===== config.mk =====
export PLATFORM = asap7
export DESIGN_NAME = sinc3_decimator
export DESIGN_NICKNAME = d
export VERILOG_FILES = /design/src/rtl/sinc3_decimator_pkg.sv /design/src/rtl/sinc3_dec_fifo.sv /design/src/rtl/sinc3_decimator.sv
export SDC_FILE = /design/constraint.sdc
export NUM_CORES = 1
export LEC_CHECK = 0
export ABC_AREA = 0
export BUFFER_PORTS_ARGS = -buffer_cell BUFx2_ASAP7_75t_R
export CAP_MARGIN = 15
export CORE_AREA = 2 2 11.8 9.6
export CORNER = BC
export CTS_BUF_LIST = BUFx8_ASAP7_75t_R
export CTS_CLUSTER_DIAMETER = 15
export CTS_CLUSTER_SIZE = 20
export DETAILED_ROUTE_END_ITERATION = 8
export DIE_AREA = 0 0 13.8 11.6
export PLACE_DENSITY = 0.81
export SLEW_MARGIN = 20
export SYNTH_ARGS = -nofsm -noshare
export SYNTH_HDL_FRONTEND = slang
export SYNTH_SLANG_ARGS = --single-unit

===== constraint.sdc =====
# times in ps, capacitances in fF
create_clock -name clk -period 200 [get_ports clk]
set_input_delay 20 -clock clk [delete_from_list [all_inputs] [get_ports clk]]
set_output_delay 20 -clock clk [all_outputs]
set_load 1 [all_outputs]

===== src/rtl/sinc3_decimator_pkg.sv =====
// Shared constants and width helpers for the sinc^3 filter and its decimator.
package sinc3_decimator_pkg;

  localparam int unsigned DEFAULT_OSR       = 16;
  localparam int unsigned DEFAULT_OUT_WIDTH = 16;

  // Full-precision sinc^3 output width for a given oversampling ratio.
  function automatic int unsigned in_width(input int unsigned osr);
    return 3 * $clog2(osr) + 1;
  endfunction

  // Bits discarded by rounding when narrowing; zero when the output is wider.
  function automatic int unsigned round_shift(input int unsigned in_w,
                                              input int unsigned out_w);
    return (in_w > out_w) ? in_w - out_w : 0;
  endfunction

  typedef enum logic [1:0] {
    FIFO_EMPTY = 2'd0,
    FIFO_ONE   = 2'd1,
    FIFO_FULL  = 2'd2
  } fifo_state_e;

endpackage


===== src/rtl/sinc3_dec_fifo.sv =====
// Two-entry first-in first-out buffer; head register drives the read port directly.
module sinc3_dec_fifo
  import sinc3_decimator_pkg::*;
#(
  parameter int unsigned WIDTH = 16
) (
  input  logic             clk,
  input  logic             rst,
  input  logic             push,
  input  logic [WIDTH-1:0] wr_data,
  output logic             full,
  input  logic             pop,
  output logic             empty,
  output logic [WIDTH-1:0] rd_data
);

  fifo_state_e      state, state_next;
  logic [WIDTH-1:0] head, tail;
  logic             do_pop, do_push;

  // A pop frees the slot a simultaneous push needs, so full+pop still accepts.
  always_comb begin
    do_pop  = pop && (state != FIFO_EMPTY);
    do_push = push && ((state != FIFO_FULL) || do_pop);
  end

  always_comb begin
    state_next = state;
    case (state)
      FIFO_EMPTY: if (do_push) state_next = FIFO_ONE;
      FIFO_ONE: begin
        if (do_pop && !do_push)      state_next = FIFO_EMPTY;
        else if (do_push && !do_pop) state_next = FIFO_FULL;
      end
      FIFO_FULL:  if (do_pop && !do_push) state_next = FIFO_ONE;
      default:    state_next = FIFO_EMPTY;
    endcase
  end

  always_ff @(posedge clk) begin
    if (rst) state <= FIFO_EMPTY;
    else     state <= state_next;
  end

  always_ff @(posedge clk) begin
    if (rst) begin
      head <= '0;
      tail <= '0;
    end else if (do_pop && do_push) begin
      if (state == FIFO_FULL) begin
        head <= tail;
        tail <= wr_data;
      end else begin
        head <= wr_data;
      end
    end else if (do_pop) begin
      head <= tail;
    end else if (do_push) begin
      if (state == FIFO_EMPTY) head <= wr_data;
      else                     tail <= wr_data;
    end
  end

  always_comb begin
    full    = (state == FIFO_FULL);
    empty   = (state == FIFO_EMPTY);
    rd_data = head;
  end

endmodule


===== src/rtl/sinc3_decimator.sv =====
// Decimates a free-running sinc^3 filter output by OSR, rescales to OUT_WIDTH and
// buffers results in a 2-entry FIFO with a sticky overflow flag.
module sinc3_decimator
  import sinc3_decimator_pkg::*;
#(
  parameter  int unsigned OSR       = DEFAULT_OSR,
  parameter  int unsigned OUT_WIDTH = DEFAULT_OUT_WIDTH,
  parameter  int unsigned SETTLE    = 3,
  localparam int unsigned IN_W      = in_width(OSR)
) (
  input  logic                        clk,
  input  logic                        rst,
  input  logic                        en,
  input  logic signed [IN_W-1:0]      inData,
  output logic signed [OUT_WIDTH-1:0] outData,
  output logic                        outValid,
  input  logic                        outReady,
  output logic                        overflow
);

  localparam int unsigned PH_W  = $clog2(OSR);
  localparam int unsigned SET_W = $clog2(SETTLE + 2);

  logic [PH_W-1:0]             phase;
  logic [SET_W-1:0]            settle;
  logic                        capture, settled;
  logic                        cap_valid, scl_valid;
  logic signed [IN_W-1:0]      cap_data;
  logic signed [OUT_WIDTH-1:0] scaled, scl_data;
  logic                        fifo_full, fifo_empty, pop;
  logic [OUT_WIDTH-1:0]        fifo_rd;

  always_comb begin
    capture = en && (phase == PH_W'(OSR - 1));
    settled = (settle == SET_W'(SETTLE));
  end

  generate
    if (OUT_WIDTH >= IN_W) begin : g_widen
      always_comb scaled = OUT_WIDTH'(cap_data) <<< (OUT_WIDTH - IN_W);
    end else begin : g_narrow
      localparam int unsigned SHIFT = round_shift(IN_W, OUT_WIDTH);
      localparam logic signed [IN_W:0] RND = {{IN_W{1'b0}}, 1'b1} << (SHIFT - 1);
      logic signed [IN_W:0] sum, shifted;
      // One guard bit keeps the rounding add from wrapping at full scale.
      always_comb begin
        sum     = {cap_data[IN_W-1], cap_data} + RND;
        shifted = sum >>> SHIFT;
        if ((&shifted[IN_W:OUT_WIDTH-1]) || ~(|shifted[IN_W:OUT_WIDTH-1]))
          scaled = shifted[OUT_WIDTH-1:0];
        else if (shifted[IN_W])
          scaled = {1'b1, {(OUT_WIDTH-1){1'b0}}};
        else
          scaled = {1'b0, {(OUT_WIDTH-1){1'b1}}};
      end
    end
  endgenerate

  always_ff @(posedge clk) begin
    if (rst) begin
      phase     <= '0;
      settle    <= '0;
      cap_valid <= 1'b0;
      cap_data  <= '0;
      scl_valid <= 1'b0;
      scl_data  <= '0;
      overflow  <= 1'b0;
    end else begin
      if (en) phase <= phase + 1'b1;
      if (capture) begin
        cap_data <= inData;
        if (!settled) settle <= settle + 1'b1;
      end
      cap_valid <= capture && settled;
      scl_valid <= cap_valid;
      if (cap_valid) scl_data <= scaled;
      if (scl_valid && fifo_full && !pop) overflow <= 1'b1;
    end
  end

  always_comb begin
    outValid = !fifo_empty;
    pop      = outValid && outReady;
    outData  = fifo_rd;
  end

  sinc3_dec_fifo #(
    .WIDTH(OUT_WIDTH)
  ) u_fifo (
    .clk    (clk),
    .rst    (rst),
    .push   (scl_valid),
    .wr_data(scl_data),
    .full   (fifo_full),
    .pop    (pop),
    .empty  (fifo_empty),
    .rd_data(fifo_rd)
  );

endmodule


===== asap7_excerpts/config.mk =====
# Excerpt of asap7/config.mk
# A value set with ?= is a default, which the design's own settings replace.
export DONT_USE_CELLS          = *x1p*_ASAP7* *xp*_ASAP7*
export DONT_USE_CELLS          += SDF* ICG*
export PLACE_DENSITY ?= 0.60
export MIN_ROUTING_LAYER       ?= M2
export MIN_CLK_ROUTING_LAYER   ?= M4
export MAX_ROUTING_LAYER       ?= M7

===== asap7_excerpts/tech.lef =====
# Excerpt of asap7/lef/asap7_tech_1x_201209.lef
LAYER M2
  TYPE ROUTING ;
  DIRECTION HORIZONTAL ;
  WIDTH 0.018 ;
  PITCH 0.045 0.036 ;
END M2
LAYER M3
  TYPE ROUTING ;
  DIRECTION VERTICAL ;
  PITCH 0.036 ;
  WIDTH 0.018 ;
END M3
LAYER M4
  TYPE ROUTING ;
  DIRECTION HORIZONTAL ;
  PITCH 0.048 ;
  WIDTH 0.024 ;
END M4
LAYER M5
  TYPE ROUTING ;
  DIRECTION VERTICAL ;
  PITCH 0.048 ;
  WIDTH 0.024 ;
END M5
LAYER M6
  TYPE ROUTING ;
  DIRECTION HORIZONTAL ;
  PITCH 0.064 ;
  WIDTH 0.032 ;
END M6
LAYER M7
  TYPE ROUTING ;
  DIRECTION VERTICAL ;
  PITCH 0.064 ;
  WIDTH 0.032 ;
  TYPE ROUTING ;
  DIRECTION VERTICAL ;
END M7
# Excerpt of asap7/lef/asap7sc7p5t_28_R_1x_220121a.lef
SITE asap7sc7p5t
  CLASS CORE ;
  SIZE 0.054 BY 0.270 ;
END asap7sc7p5t

===== asap7_excerpts/setRC.tcl =====
# Excerpt of asap7/setRC.tcl
# Resistance in kohm and capacitance in fF, per um of wire. Final timing uses extracted values instead.
set_layer_rc -layer M2 -resistance 4.62311E-02 -capacitance 1.84542E-01
set_layer_rc -layer M3 -resistance 3.63251E-02 -capacitance 1.53955E-01
set_layer_rc -layer M4 -resistance 2.03083E-02 -capacitance 1.89434E-01
set_layer_rc -layer M5 -resistance 1.93005E-02 -capacitance 1.71593E-01
set_layer_rc -layer M6 -resistance 1.18619E-02 -capacitance 1.76146E-01
set_layer_rc -layer M7 -resistance 1.25311E-02 -capacitance 1.47030E-01
set_wire_rc -signal -resistance 3.23151E-02 -capacitance 1.73323E-01
set_wire_rc -clock -resistance 5.13971E-02 -capacitance 1.44549E-01

===== asap7_excerpts/cells.lib =====
/* Parts of the Liberty data used for synthesis and timing (excerpt, values as in the source). It
   holds, for a selection of cell families, the type with the most instances after synthesis of run
   1. Some cells of the worst setup path after synthesis of run 1 are included. Some of that path's
   arcs have their delay table, with only the index points near the path's slews and loads. Of an
   arc's conditions, only those that set its delay on the path are kept. The other tables are
   samples, cut to their first index points. Units and nominal conditions, the same in each file,
   are given once. Other cells, attributes and tables are omitted. */
/* asap7/lib/NLDM/asap7sc7p5t_AO_RVT_FF_nldm_211120.lib.gz */
library (asap7sc7p5t_AO_RVT_FF_nldm_211120) {
  delay_model : table_lookup;
  capacitive_load_unit (1,ff);
  leakage_power_unit : "1pW";
  time_unit : "1ps";
  voltage_unit : "1V";
  nom_temperature : 0;
  nom_voltage : 0.77;
  operating_conditions (PVT_0P77V_0C) {
    process : 1;
    temperature : 0;
    voltage : 0.77;
  }
  lu_table_template (delay_template_7x7_x1) {
    variable_1 : input_net_transition;
    variable_2 : total_output_net_capacitance;
  }
  cell (AO21x1_ASAP7_75t_R) {
    area : 0.08748;
    pin (Y) {
      direction : output;
      function : "(A1 * A2) + (B)";
      timing () {
        related_pin : "A1";
        timing_sense : positive_unate;
        timing_type : combinational;
        cell_fall (delay_template_7x7_x1) {
          index_1 ("5, 10");
          index_2 ("0.72, 1.44, 2.88");
          values ( \
            "14.2571, 16.4411, 20.2241", \
            "15.7496, 17.9323, 21.7202" \
          );
        }
      }
    }
    pin (A1) {
      direction : input;
      capacitance : 0.620008;
    }
    pin (A2) {
      direction : input;
      capacitance : 0.634173;
    }
    pin (B) {
      direction : input;
      capacitance : 0.634463;
    }
  }
}
/* asap7/lib/NLDM/asap7sc7p5t_INVBUF_RVT_FF_nldm_220122.lib.gz */
library (asap7sc7p5t_INVBUF_RVT_FF_nldm_211120) {
  lu_table_template (delay_template_7x7_x1) {
    variable_1 : input_net_transition;
    variable_2 : total_output_net_capacitance;
  }
  cell (BUFx4f_ASAP7_75t_R) {
    area : 0.11664;
    pin (Y) {
      direction : output;
      function : "A";
      timing () {
        related_pin : "A";
        timing_sense : positive_unate;
        timing_type : combinational;
        cell_fall (delay_template_7x7_x1) {
          index_1 ("10, 20");
          index_2 ("2.88, 5.76, 11.52");
          values ( \
            "14.5053, 16.6978, 20.4654", \
            "17.5658, 19.7144, 23.497" \
          );
        }
      }
    }
    pin (A) {
      direction : input;
      capacitance : 1.08995;
    }
  }
}
/* asap7/lib/NLDM/asap7sc7p5t_OA_RVT_FF_nldm_211120.lib.gz */
library (asap7sc7p5t_OA_RVT_FF_nldm_211120) {
  lu_table_template (delay_template_7x7_x1) {
    variable_1 : input_net_transition;
    variable_2 : total_output_net_capacitance;
  }
  power_lut_template (power_template_7x7_x1) {
    variable_1 : input_transition_time;
    variable_2 : total_output_net_capacitance;
  }
  cell (OA211x2_ASAP7_75t_R) {
    area : 0.11664;
    leakage_power () {
      value : 109.87;
    }
    pin (Y) {
      direction : output;
      function : "(A1 * B * C) + (A2 * B * C)";
      timing () {
        related_pin : "B";
        timing_sense : positive_unate;
        timing_type : combinational;
        when : "(A1 * !A2 * C)";
        cell_rise (delay_template_7x7_x1) {
          index_1 ("10, 20, 40");
          index_2 ("1.44, 2.88");
          values ( \
            "21.0047, 23.8775", \
            "23.1398, 26.0131", \
            "26.4805, 29.3783" \
          );
        }
      }
      internal_power () {
        related_pin : "C";
        when : "(!A1 * A2 * B)";
        rise_power (power_template_7x7_x1) {
          index_1 ("5, 10");
          index_2 ("1.44, 2.88");
          values ( \
            "0.241871, 0.248194", \
            "0.239628, 0.245737" \
          );
        }
      }
    }
    pin (A1) {
      direction : input;
      capacitance : 0.541166;
    }
    pin (A2) {
      direction : input;
      capacitance : 0.570419;
    }
    pin (B) {
      direction : input;
      capacitance : 0.437017;
    }
    pin (C) {
      direction : input;
      capacitance : 0.447261;
    }
  }
}
/* asap7/lib/NLDM/asap7sc7p5t_SIMPLE_RVT_FF_nldm_211120.lib.gz */
library (asap7sc7p5t_SIMPLE_RVT_FF_nldm_250407) {
  lu_table_template (delay_template_7x7) {
    variable_1 : input_net_transition;
    variable_2 : total_output_net_capacitance;
  }
  cell (NAND2x1_ASAP7_75t_R) {
    area : 0.08748;
    cell_leakage_power : 73.0228;
    leakage_power () {
      value : 73.0228;
    }
    pin (Y) {
      direction : output;
      function : "(!A) + (!B)";
      timing () {
        related_pin : "B";
        timing_sense : negative_unate;
        timing_type : combinational;
        cell_rise (delay_template_7x7) {
          index_1 ("5, 10, 20, 40");
          index_2 ("0.72, 1.44, 2.88");
          values ( \
            "6.22961, 8.31209, 12.2772", \
            "7.80387, 9.91639, 13.8902", \
            "10.0462, 12.84, 17.2648", \
            "13.3297, 16.99, 22.7989" \
          );
        }
      }
    }
    pin (A) {
      direction : input;
      capacitance : 1.07898;
    }
    pin (B) {
      direction : input;
      capacitance : 1.08055;
    }
  }
  cell (OR3x1_ASAP7_75t_R) {
    area : 0.08748;
    pin (Y) {
      direction : output;
      function : "(A) + (B) + (C)";
      timing () {
        related_pin : "A";
        timing_sense : positive_unate;
        timing_type : combinational;
        cell_fall (delay_template_7x7) {
          index_1 ("10, 20, 40");
          index_2 ("0.72, 1.44, 2.88");
          values ( \
            "19.2306, 21.7854, 26.045", \
            "22.079, 24.6317, 28.8915", \
            "26.5332, 29.1725, 33.542" \
          );
        }
      }
    }
    pin (A) {
      direction : input;
      capacitance : 0.653695;
    }
    pin (B) {
      direction : input;
      capacitance : 0.613187;
    }
    pin (C) {
      direction : input;
      capacitance : 0.646268;
    }
  }
}
/* asap7/lib/NLDM/asap7sc7p5t_SEQ_RVT_FF_nldm_220123.lib */
library (asap7sc7p5t_SEQ_RVT_FF_nldm_220123) {
  lu_table_template (delay_template_7x7) {
    variable_1 : input_net_transition;
    variable_2 : total_output_net_capacitance;
  }
  power_lut_template (passive_power_template_7x1) {
    variable_1 : input_transition_time;
  }
  cell (DFFHQNx1_ASAP7_75t_R) {
    area : 0.2916;
    leakage_power () {
      value : 150.698;
    }
    pin (QN) {
      direction : output;
      function : "IQN";
      timing () {
        related_pin : "CLK";
        timing_sense : non_unate;
        timing_type : rising_edge;
        cell_rise (delay_template_7x7) {
          index_1 ("5, 10");
          index_2 ("1.44, 2.88, 5.76");
          values ( \
            "37.0862, 42.5329, 51.6495", \
            "38.6193, 44.0722, 53.2093" \
          );
        }
      }
    }
    pin (CLK) {
      direction : input;
      capacitance : 0.52201;
      internal_power () {
        when : "(!D * !QN)";
        fall_power (passive_power_template_7x1) {
          index_1 ("5, 10");
          values ( \
            "0.729938, 0.724046" \
          );
        }
      }
    }
    pin (D) {
      direction : input;
      capacitance : 0.62135;
    }
    ff (IQN,IQNN) {
      clocked_on : "CLK";
      next_state : "!D";
    }
  }
}

* After elaboration in Yosys (flattened, before gate mapping)
Cells that the tools add are included.
Word-level totals: output and inout port bits 18, bits in registers 70, bits of input ports 17, logic and storage cells 63
Cells by class: mux-type cells 15, reduce and logical (&&, ||, !) cells 24, add/sub/neg operators 2, equality and inequality tests 11, bitwise gates (word level) 1
Operator list (number):
- two-way mux 16 bit | 10
- logical AND 1 bit | 10
- two-way mux 2 bit | 4
- != test 2 x 1 -> 1 bit (second input constant) | 3
- != test 2 bit (second input constant) | 3
- one-hot mux 2 bit (3 select lines) | 1
- nonzero test 3 bit | 2
- adder 4 x 1 -> 4 bit (second input constant) | 1
- == test 4 bit (second input constant) | 1
- logical NOT 1 bit | 4
- AND reduction 2 bit | 2
- AND reduction 4 bit | 1
- nonzero test 2 bit | 2
- adder 3 x 1 -> 3 bit (second input constant) | 1
- == test 3 x 2 -> 1 bit (second input constant) | 1
- != test 3 x 1 -> 1 bit (second input constant) | 1
- AND reduction 3 bit | 1
- == test 2 x 1 -> 1 bit (second input constant) | 1
- == test 2 bit (second input constant) | 1
- logical NOT 2 bit | 1
- logical OR 1 bit | 1
- inverter 1 bit | 1

* Depth between registers and ports, before layout
Gate-level depths: netlist of run 1.
depth in word-level cells 10, gate-level depth with buffers 7, gate-level depth less buffers 5

* Hierarchy
From an unflattened synthesis of run 1, not the netlist that was laid out.
Second synthesis, totals: cells, all modules 361, area total of the unflattened synthesis 47.531 µm²
By module, submodules not included:
- sinc3_dec_fifo | cells an instance 205, seq. area each 9.914 µm², instances 1, area an instance 26.856 µm²
- sinc3_decimator | cells an instance 156, seq. area each 10.498 µm², instances 1, area an instance 20.674 µm²

* Least setup slack after synthesis of run 1
No wires, ideal clock.
path type register to register, from register u_fifo.state[0], to register u_fifo.tail[10], setup slack 16.7 ps, arrival 168.1 ps, path buffers 2, cell stages (with the launch flop) 8, setup time 15.2 ps, required time 184.8 ps, period minus slack after synthesis 183.3 ps, path through DFFHQNx1 INVx1 OR3x1 AO21x1 BUFx6f BUFx4f NAND2x1 OA211x2
Between the ends: word-level cells in the longest chain between the ends 9, elaborated cells between the ends (all ways) 16, classes of those cells 5 x eq/ne; 1 x mux; 10 x reduce/logical
RTL lines:
- from (decl) | line sinc3_dec_fifo.sv:17 | fifo_state_e state, state_next;
- from (signal assigned) | line sinc3_dec_fifo.sv:42 | else state <= state_next;
- logical NOT 2 bit | line sinc3_dec_fifo.sv:59, sinc3_dec_fifo.sv:66
- logical NOT 1 bit | line sinc3_decimator.sv:82 | outValid = !fifo_empty;
- logical AND 1 bit | line sinc3_decimator.sv:83 | pop = outValid && outReady;
- logical AND 1 bit | line sinc3_dec_fifo.sv:23 | do_pop = pop && (state != FIFO_EMPTY);
- logical OR 1 bit | line sinc3_dec_fifo.sv:24 | do_push = push && ((state != FIFO_FULL) || do_pop);
- logical AND 1 bit | line sinc3_dec_fifo.sv:24
- logical AND 1 bit | line sinc3_dec_fifo.sv:49 | end else if (do_pop && do_push) begin
- != test 2 bit (no source line), or another cell as far along
- AND reduction 4 bit (no source line)
- to (signal assigned) | line sinc3_dec_fifo.sv:52 | tail <= wr_data;
- to (signal assigned) | line sinc3_dec_fifo.sv:60 | else tail <= wr_data;
- to (decl) | line sinc3_dec_fifo.sv:18 | logic [WIDTH-1:0] head, tail;
Several ways; a longest one is shown, not always the timed one. A chain may end at the register's enable or synchronous reset.

* Worst setup path in the final report of run 1
from register u_fifo.state[0], to register u_fifo.head[12], in the netlist u_fifo.rd_data[12]
Between the ends: word-level cells in the longest chain between the ends 9, elaborated cells between the ends (all ways) 16, classes of those cells 2 x eq/ne; 3 x mux; 11 x reduce/logical
RTL lines:
- logical NOT 2 bit | line sinc3_dec_fifo.sv:59, sinc3_dec_fifo.sv:66
- logical NOT 1 bit | line sinc3_decimator.sv:82
- logical AND 1 bit | line sinc3_decimator.sv:83
- logical AND 1 bit | line sinc3_dec_fifo.sv:23
- logical OR 1 bit | line sinc3_dec_fifo.sv:24
- logical AND 1 bit | line sinc3_dec_fifo.sv:24
- logical AND 1 bit | line sinc3_dec_fifo.sv:49
- nonzero test 3 bit (no source line)
- AND reduction 2 bit (no source line)
- to (signal assigned) | line sinc3_dec_fifo.sv:51 | head <= tail;
- to (signal assigned) | line sinc3_dec_fifo.sv:54 | head <= wr_data;
- to (signal assigned) | line sinc3_dec_fifo.sv:57 | head <= tail;
- to (decl) | line sinc3_dec_fifo.sv:18
Several ways; a longest one is shown, not always the timed one.

* Cells and area after synthesis of run 1, for the excerpt's cell types
Cells by type:
- DFFHQNx1 | number 64, area 18.662 µm²
- NAND2x1 | number 59, area 5.161 µm²
- OA211x2 | number 53, area 6.182 µm²
- AO21x1 | number 18, area 1.575 µm²
- OR3x1 | number 4, area 0.350 µm²
- BUFx4f | number 1, area 0.117 µm²
- other types (20) | number 126, area 9.448 µm²
- all cells | number 325, area 41.495 µm²

* Slew, load and delay along the worst setup path after synthesis of run 1
No wires, ideal clock.
Start of the path: path type register to register, launch clock arrival 0.0 ps
Arc by arc:
- DFFHQNx1 | pins CLK to QN, edge in and out rise to rise, input slew 0.0 ps, fanout 6, load capacitance 5.55 fF, arc delay 49.4 ps, output arrival 49.4 ps
- INVx1 | pins A to Y, edge in and out rise to fall, input slew 40.8 ps, fanout 3, load capacitance 2.35 fF, arc delay 16.7 ps, output arrival 66.1 ps
- OR3x1 | pins A to Y, edge in and out fall to fall, input slew 20.7 ps, fanout 1, load capacitance 0.61 fF, arc delay 21.8 ps, output arrival 88.0 ps
- AO21x1 | pins A1 to Y, edge in and out fall to fall, input slew 8.5 ps, fanout 1, load capacitance 1.33 fF, arc delay 17.2 ps, output arrival 105.1 ps
- BUFx6f | pins A to Y, edge in and out fall to fall, input slew 10.2 ps, fanout 8, load capacitance 8.27 fF, arc delay 16.3 ps, output arrival 121.4 ps
- BUFx4f | pins A to Y, edge in and out fall to fall, input slew 10.4 ps, fanout 10, load capacitance 9.28 fF, arc delay 19.1 ps, output arrival 140.5 ps
- NAND2x1 | pins B to Y, edge in and out fall to rise, input slew 14.8 ps, fanout 1, load capacitance 0.44 fF, arc delay 7.9 ps, output arrival 148.4 ps
- OA211x2 | pins B to Y, edge in and out rise to rise, input slew 11.5 ps, fanout 1, load capacitance 0.62 fF, arc delay 19.7 ps, output arrival 168.1 ps
End of the path: arrival 168.1 ps, required time 184.8 ps, setup slack 16.7 ps

==> results of run 1 <==
through the flow:
| step | power (mW) | area, µm² |
|---|---|---|
| after floorplan | 0.520 | 41.6 |
| after global placement | 0.527 | 44.0 |
| after detailed placement | 0.527 | 44.0 |
| after CTS | 0.970 | 47.1 |
| after global routing | 0.989 | 47.3 |
| final | 0.966 | 47.3 |
cells by family after synthesis:
kind of cell    share of synthesized area (%)
simple gates                             20.6
other cells                             0.105
compound gates                           23.6
buf+inv                                  10.8
flops                                    45.0
worst paths after layout:
kind / to / slack [ps] / cells after the start
max: u_fifo.rd_data[12] / 17 / 6
max reg2reg: u_fifo.rd_data[12] / 17 / 6
min reg2reg: overflow / 36 / 1
min: u_fifo.state[1] / 3 / 3
worst reg2reg max path, stage delays in order, from the launching register on:
cell and delay (ps):
DFFHQNx1 52, NAND2x2 19, NOR2x1 9, AO21x2 36, BUFx3 34, NOR2x1 9, OA21x2 16
final cells by class:
type                    instances  area [µm²]
clock buffers                  11        1.92
fillers                       354        23.6
flip-flops and latches         64        18.7
well taps                      54        1.57
multi-input cells             185        18.3
inverters                      49        2.17
tie cells                       3       0.131
repair buffers                 54        4.13
clock inverters                 5       0.365
synth_stat cells (all sizes together):
| cell | count | area share, % |
|---|---|---|
| AND2 | 1 | 0.21 |
| AND3 | 8 | 1.7 |
| AO21 | 19 | 4.0 |
| AO22 | 1 | 0.32 |
| AOI21 | 3 | 0.84 |
| BUF | 26 | 5.6 |
| DFFHQN | 64 | 45 |
| INV | 49 | 5.2 |
| NAND2 | 60 | 13 |
| NOR2 | 15 | 3.2 |
| OA21 | 13 | 3.2 |
| OA211 | 53 | 15 |
| OAI21 | 1 | 0.28 |
| OR2 | 3 | 0.84 |
| OR3 | 4 | 0.84 |
| OR4 | 3 | 0.74 |
| OR5 | 1 | 0.28 |
| TIELO | 1 | 0.11 |
routing by layer:
layer  global-route usage [%]  part of all wire [%]
M6                          0                     0
M7                          0                     0
M3                       8.40                    42
M4                       3.46                    11
M2                       12.3                    44
M5                       1.39                   2.2
what timing repair did:
action | 4_1_cts | 5_1_grt
endpoints found under the hold margin | 14 | 2
setup endpoints to repair | 0 | 0
hold buffers | 12 | 2
registers in the layout (all words and copies together), names as in the netlist:
signal          cells
scl_data           13
overflow            1
settle              3
scl_valid           1
cap_valid           1
u_fifo.tail        13
u_fifo.state        2
phase               4
u_fifo.rd_data     13
cap_data           13
cell usage in the layout (no fill, tap or decap), types with 8 or more instances in the layout:
cell type	Yosys	layout
INVx1	47	47
BUFx2	16	45
DFFHQNx1	64	64
OA211x2	53	53
AO21x1	18	18
BUFx3	7	8
NOR2x1	15	15
AND3x1	8	8
BUFx8	0	11
NAND2x1	59	59
OA21x2	13	13
where the power goes:
part	switching (mW)	leakage, nW	total [mW]	internal, mW
clock	0.189	1.92	0.448	0.259
combinational	0.0172	18.9	0.0321	0.0148
sequential	0.00129	10.6	0.486	0.485
total	0.208	31.4	0.966	0.759
==> flow_summary.yaml, run 1 <==
cts:
  clk-insertion-delay-late_ps: 40
  cts_buffers: 9
  root_buffer: "BUFx8"
  cts_resized: 0
  path_clk_slew_ps: 11
  cts-htree-levels: 3
  cts_buffer_depth: 2
  cts_tree: "done"
  cts_setup_buffers: 0
  cts_sinks: 64
sta:
  setup_tns_ps: 0
  max_freq_ghz: 5.46
  fin_crit_sh_pct: 91.6
  holdWs_ps: 2.91
  drv_slew: 0
  hold_viol_final: 0
  maxSlewHeadroom_pct: 77.6
  setup_ws_ps: 16.7
  setup_viol: 0
  rsz0062_at_grt: "no"
  skew_ps: 1.94
  tightest_slew_ps: 71.7
  fin_crit_ps: 183
worst_setup_path:
  regToRegStartpoint: "u_fifo.state[0]"
  end_kind: "register"
  critPathArrivalTime_ps: 215
  crit_slowest_cell: "DFFHQNx1"
  startpoint: "u_fifo.state[0]"
  cp-start-kind: "register"
  path_buf_inv: 1
  crit_type: "register to register"
  cp.required_ps: 232
  critPathMaxStageDelay_ps: 52
  worstPathMaxFanout: 21
  cp_common_cell: "NOR2x1"
  cp_top_family: "flip-flops"
  cp_cell_sequence: "NAND2x2 -> NOR2x1 -> AO21x2 -> BUFx3 -> NOR2x1 -> OA21x2"
pwr:
  vdd_drop_max_uv: 6080
  p_per_area_mw_per_mm2: 20400
  power.leakage_nw: 31.4
worst_hold_path:
  hold_start: "rst"
  hp-class: "input port to register"
route:
  viasPerCell: 6.41
  drc: 0
  avgRoutedWirePerCell_um: 1.57
  vias: 2725
  wl_m2_um: 295
  drt_iter0_drc: 119
  ant_nets: 0
  wl_m4_um: 74
  drt_first_pass_iters: 3
  dr_wl_m3_um: 282
  drt-total-wl_um: 667
floorplan:
  start_util_pct: 58.6
  ioPinCount: 35
  rows: 27
  die_w_um: 13.8
  core_area_um2: 70.9
  dieHeight_um: 11.6
  dieArea_um2: 160
logic_synthesis:
  synthCells: 325
  ys_seq_area_share_pct: 45.0
  synth_warnings: 1
  syn-cell-area_um2: 41.5
  synth.distinct_cells: 26
  synth.avg_cell_area_um2: 0.128
  ys_ff_latch: 64
grt:
  grt_pass1_wl_um: 1120
  grt_start_max_net_pins: 44
  track_usage_pct: 5.17
  grt_overflow: 0
  grt_pass1_vias: 2465
cells_and_area:
  nets: 383
  fin_cells: 425
  antenna_cells: 0
  post-route-util_pct: 66.7
  area_growth_pct: 13.9
  drive_above_1_share_pct: 38.8
place:
  hpwl_um: 458
  dpl_worst_slack_ps: 14.7
  dp.cells: 395
  portBuffers: 31
  globalplace.congestion: 0.540
job:
  cap_violations: 0
status:
  outcome: "finished clean"
Power figures use the tool's default switching activity.
==> inputs of run 2 (changes only) <==
BUFFER_PORTS_ARGS = -buffer_cell BUFx4_ASAP7_75t_R   (was -buffer_cell BUFx2_ASAP7_75t_R)
==> run 2 against run 1 <==
Effect of this change: core utilization is 0.27 points lower; first-iteration DRC count shrank 67%; wire length decreased by 8.1%; maximum frequency is 1.8% lower.
==> flow_summary.yaml, run 2 (synthesized netlist as in run 1, its figures left out) <==
grt:
  use_m4_pct: 3.12
  grt-busiest-layer: "M2"
  grt_use_m2_pct: 11.6
  grt_pass1_wl_um: 1040
  grt_overflow: 0
  grt_start_max_net_pins: 34
  m3_usage_pct: 7.68
  grt_pass1_vias: 2336
  track_usage_pct: 4.79
cells_and_area:
  post-route-util_pct: 66.4
  nets: 369
  area_growth_pct: 13.5
  fillers: 376
  fin_cells: 410
  layout_commonest_cell: "DFFHQNx1"
  ff_latch_area_um2: 18.7
  design_area_um2: 47.1
  antenna_cells: 0
  drive_above_1_share_pct: 35.7
  multi_input_comb_area_um2: 18.3
  final_cell_mix: "DFFHQNx1, NAND2x1, OA211x2"
worst_setup_path:
  end_kind: "register"
  crit_slowest_cell: "DFFHQNx1"
  critPathMaxStageDelay_ps: 51
  worstReg2RegEnd: "u_fifo.rd_data[11]"
  cp_cell_sequence: "INVx1 -> NAND2x1 -> AOI21x1 -> OA211x2 -> OA21x2"
  crit_type: "register to register"
  cp_num_cells: 5
  critPathArrivalTime_ps: 222
  rr_worst_depth: 5
  reg2reg_slack_ps: 13
  worstPathMaxFanout: 13
  cp_top_family: "compound AO/OA/AOI/OAI gates"
  cp.required_ps: 235
  path_buf_inv: 1
  startpoint: "u_fifo.state[1]"
  regToRegStartpoint: "u_fifo.state[1]"
  cp-start-kind: "register"
place:
  globalplace.congestion: 0.549
  portBuffers: 31
  place_area_um2: 45.0
  hpwl_um: 444
  dp.cells: 394
pwr:
  switching_share_pct: 20.8
  p_seq_share_pct: 52.5
  combPwrFrac_pct: 3.3
  clock_power_share_pct: 44.3
  p_sw_mw: 0.193
  internal_power_mw: 0.734
  p_per_area_mw_per_mm2: 19700
  power.leakage_nw: 32.0
  vdd_drop_max_uv: 8530
job:
  cap_violations: 0
floorplan:
  dieArea_um2: 160
  rows: 27
  core_area_um2: 70.9
  ioPinCount: 35
  start_util_pct: 58.6
  die_w_um: 13.8
  dieHeight_um: 11.6
sta:
  setup_viol: 0
  fin_crit_ps: 187
  rsz0062_at_grt: "no"
  drv_slew: 0
  maxSlewHeadroom_pct: 79.1
  setup_tns_ps: 0
  fin_crit_sh_pct: 93.3
  tightest_slew_ps: 66.8
  holdWs_ps: 5.18
  max_freq_ghz: 5.36
  hold_viol_final: 0
  skew_ps: 2.08
route:
  vias: 2597
  ant_nets: 0
  drt_first_pass_iters: 4
  drt-total-wl_um: 613
  avgRoutedWirePerCell_um: 1.50
  drt_iter0_drc: 39
  viasPerCell: 6.33
  drc: 0
cts:
  cts_resized: 0
  cts_setup_buffers: 0
  cts_sinks: 64
  cts_buffers: 9
  clk-insertion-delay-late_ps: 40
  cts_tree: "done"
  cts_buffer_depth: 2
  root_buffer: "BUFx8"
  path_clk_slew_ps: 10
  cts-htree-levels: 3
  cts_hold_buffers: 1
worst_hold_path:
  hp-class: "input port to register"
  hold_start: "rst"
  hold_depth: 3
  hold_end: "u_fifo.state[1]"
status:
  outcome: "finished clean"
run 2: how the worst max path moves through the flow:
stage,slack [ps],to
global placement,18,u_fifo.rd_data[11]
CTS,15,u_fifo.rd_data[6]
global route,5,u_fifo.rd_data[12]
floorplan,17,u_fifo.tail[10]
finish,13,u_fifo.rd_data[11]
detailed placement,15,u_fifo.rd_data[6]
run 2: worst min-delay path, stage by stage:
cell and delay [ps]:
BUFx2 10, BUFx4 19, AOI21x1 6
run 2: power by group through the flow:
stage	logic (mW)	registers [mW]	clock network [mW]
finish	0.0304	0.487	0.411
detailed placement	0.0299	0.501	0
floorplan	0.0187	0.501	0
global route	0.0320	0.486	0.430
global placement	0.0298	0.501	0
CTS	0.0304	0.487	0.416
run 2: layer usage:
metal,routed length [µm],up-vias
M4,63,16
M3,241,117
M2,295,1347
M6,0,0
M7,0,-
M1,-,1117
M5,13,0
run 2: cell type report:
| class | instances | area share [%] |
|---|---|---|
| clock buffers | 10 | 3.72 |
| clock inverters | 5 | 0.650 |
| inverters | 49 | 4.61 |
| multi-input cells | 185 | 38.9 |
| flip-flops and latches | 64 | 39.6 |
| well taps | 54 | 3.34 |
| tie cells | 3 | 0.279 |
| repair buffers | 40 | 8.86 |
run 2: stage by stage:
stage	setup WS, ps	total power [mW]
after floorplan	16.7	0.520
after global placement	17.9	0.531
after detailed placement	14.7	0.531
after CTS	15.0	0.933
after global routing	5.49	0.948
final	13.4	0.928
==> inputs of run 3 (changes only) <==
PLACE_DENSITY = 0.85   (was 0.81)
==> run 3 against run 2 <==
Effect of this change: non-clock buffer count increased by 1; sequential share of layout area fell by 0.074 points; core utilization rose by 0.12 points; maximum frequency increased by 1.7%; register-to-register slack improved by 3 ps; count of clock-buffer cells in the layout is the same; sequential cell count is the same; total power increased by 2.3%; highest routed layer unchanged.
==> flow_summary.yaml, run 3 (synthesized netlist as in run 1, its figures left out) <==
route:
  vias: 2645
  drt_iter0_drc: 77
  drc: 0
  avgRoutedWirePerCell_um: 1.62
  ant_nets: 0
  viasPerCell: 6.42
  drt_first_pass_iters: 4
  drt-total-wl_um: 667
cts:
  cts_buffer_depth: 2
  clk-insertion-delay-late_ps: 40
  cts_resized: 0
  cts_sinks: 64
  cts-htree-levels: 3
  path_clk_slew_ps: 12
  root_buffer: "BUFx8"
  cts_buffers: 9
  cts_tree: "done"
grt:
  grt_start_max_net_pins: 42
  grt_pass1_wl_um: 1130
  grt_pass1_vias: 2488
  grt_overflow: 0
  track_usage_pct: 5.27
sta:
  fin_crit_ps: 183
  drv_slew: 0
  fin_crit_sh_pct: 91.7
  tightest_slew_ps: 60.3
  setup_tns_ps: 0
  setup_viol: 0
  maxSlewHeadroom_pct: 81.2
  hold_viol_final: 0
  holdWs_ps: 3.54
  rsz0062_at_grt: "no"
  max_freq_ghz: 5.45
  skew_ps: 2.17
worst_hold_path:
  hold_depth: 3
  hold_end: "u_fifo.state[1]"
  hp-class: "input port to register"
  hold_start: "rst"
worst_setup_path:
  worstPathMaxFanout: 26
  end_kind: "register"
  regToRegStartpoint: "u_fifo.state[0]"
  cp.required_ps: 232
  rr_worst_depth: 6
  critPathArrivalTime_ps: 215
  cp-start-kind: "register"
  worstReg2RegEnd: "u_fifo.tail[7]"
  reg2reg_slack_ps: 17
  crit_type: "register to register"
cells_and_area:
  multi_input_comb_area_um2: 18.3
  nets: 370
  antenna_cells: 0
  ff_latch_area_um2: 18.7
  final_cell_mix: "DFFHQNx1, NAND2x1, OA211x2"
  fin_cells: 412
  drive_above_1_share_pct: 36.3
  layout_commonest_cell: "DFFHQNx1"
  area_growth_pct: 13.7
  fillers: 359
floorplan:
  ioPinCount: 35
  core_area_um2: 70.9
  dieArea_um2: 160
  dieHeight_um: 11.6
  start_util_pct: 58.6
  die_w_um: 13.8
  rows: 27
pwr:
  p_per_area_mw_per_mm2: 20100
  power.leakage_nw: 31.9
  vdd_drop_max_uv: 7350
place:
  hpwl_um: 467
  globalplace.congestion: 0.545
  portBuffers: 31
  dp.cells: 395
job:
  cap_violations: 0
status:
  outcome: "finished clean"
==> run 3: cell types whose count changed in the layout (fill, tap and decap cells not counted) <==
cell / delta
INVx3: +1
BUFx6f: -2
INVx1: -1
INVx4: +1
BUFx3: +3
==> run 3: timing repair <==
action | CTS | global route
hold buffers | 1 | 0
endpoints found under the hold margin | 3 | 0
setup buffers | 0 | 0
==> run 3: worst max-delay path: stages (launching register included) <==
cell	delay, ps
DFFHQNx1	54
INVx1	19
OR3x1	23
AO21x1	17
BUFx6f	18
NAND2x1	13
OA211x2	20
==> run 3: worst max-delay path by stage <==
stage,start,end,slack [ps],depth (start not counted)
final,u_fifo.state[0],u_fifo.tail[7],17,6
after global routing,u_fifo.state[0],u_fifo.rd_data[12],14,6
after CTS,u_fifo.state[0],u_fifo.rd_data[12],20,6
after detailed placement,u_fifo.state[0],u_fifo.rd_data[12],17,6
after global placement,u_fifo.state[0],u_fifo.rd_data[9],20,6
after floorplan,u_fifo.state[0],u_fifo.tail[10],17,7
==> run 3: layer usage <==
metal / vias to the layer above / routed length, µm / GRT usage (%)
M1: 1120 / - / -
M2: 1388 / 296 / 12.2
M3: 115 / 294 / 9.21
M4: 22 / 58 / 2.78
M5: 0 / 17 / 1.67
M6: 0 / 0 / 0
M7: - / 0 / 0
==> run 3: metrics by stage <==
stage | area [µm²] | setup WS, ps | util [%] | power (mW)
6_report | 47.2 | 16.5 | 66.6 | 0.949
2_1_floorplan | 41.6 | 16.7 | - | 0.520
3_3_place_gp | 44.9 | 19.7 | 63.4 | 0.531
3_5_place_dp | 44.9 | 16.5 | 63.4 | 0.532
4_1_cts | 47.2 | 20.2 | 66.6 | 0.951
5_1_grt | 47.2 | 14.1 | 66.6 | 0.967
==> run 3: area by class of cell <==
type                            count  share of cell area (%)
Clock buffer                       10                    3.71
Clock inverter                      6                   0.896
Inverter                           49                    4.61
Multi-Input combinational cell    185                    38.8
Sequential cell                    64                    39.6
Tap cell                           54                    3.34
Tie cell                            3                   0.278
Timing Repair Buffer               41                    8.78
==> run 3: where the power goes <==
group	leakage (nW)	internal (mW)	switching, mW
Sequential	10.6	0.485	0.00134
Combinational	19.5	0.0152	0.0158
Clock	1.80	0.239	0.193
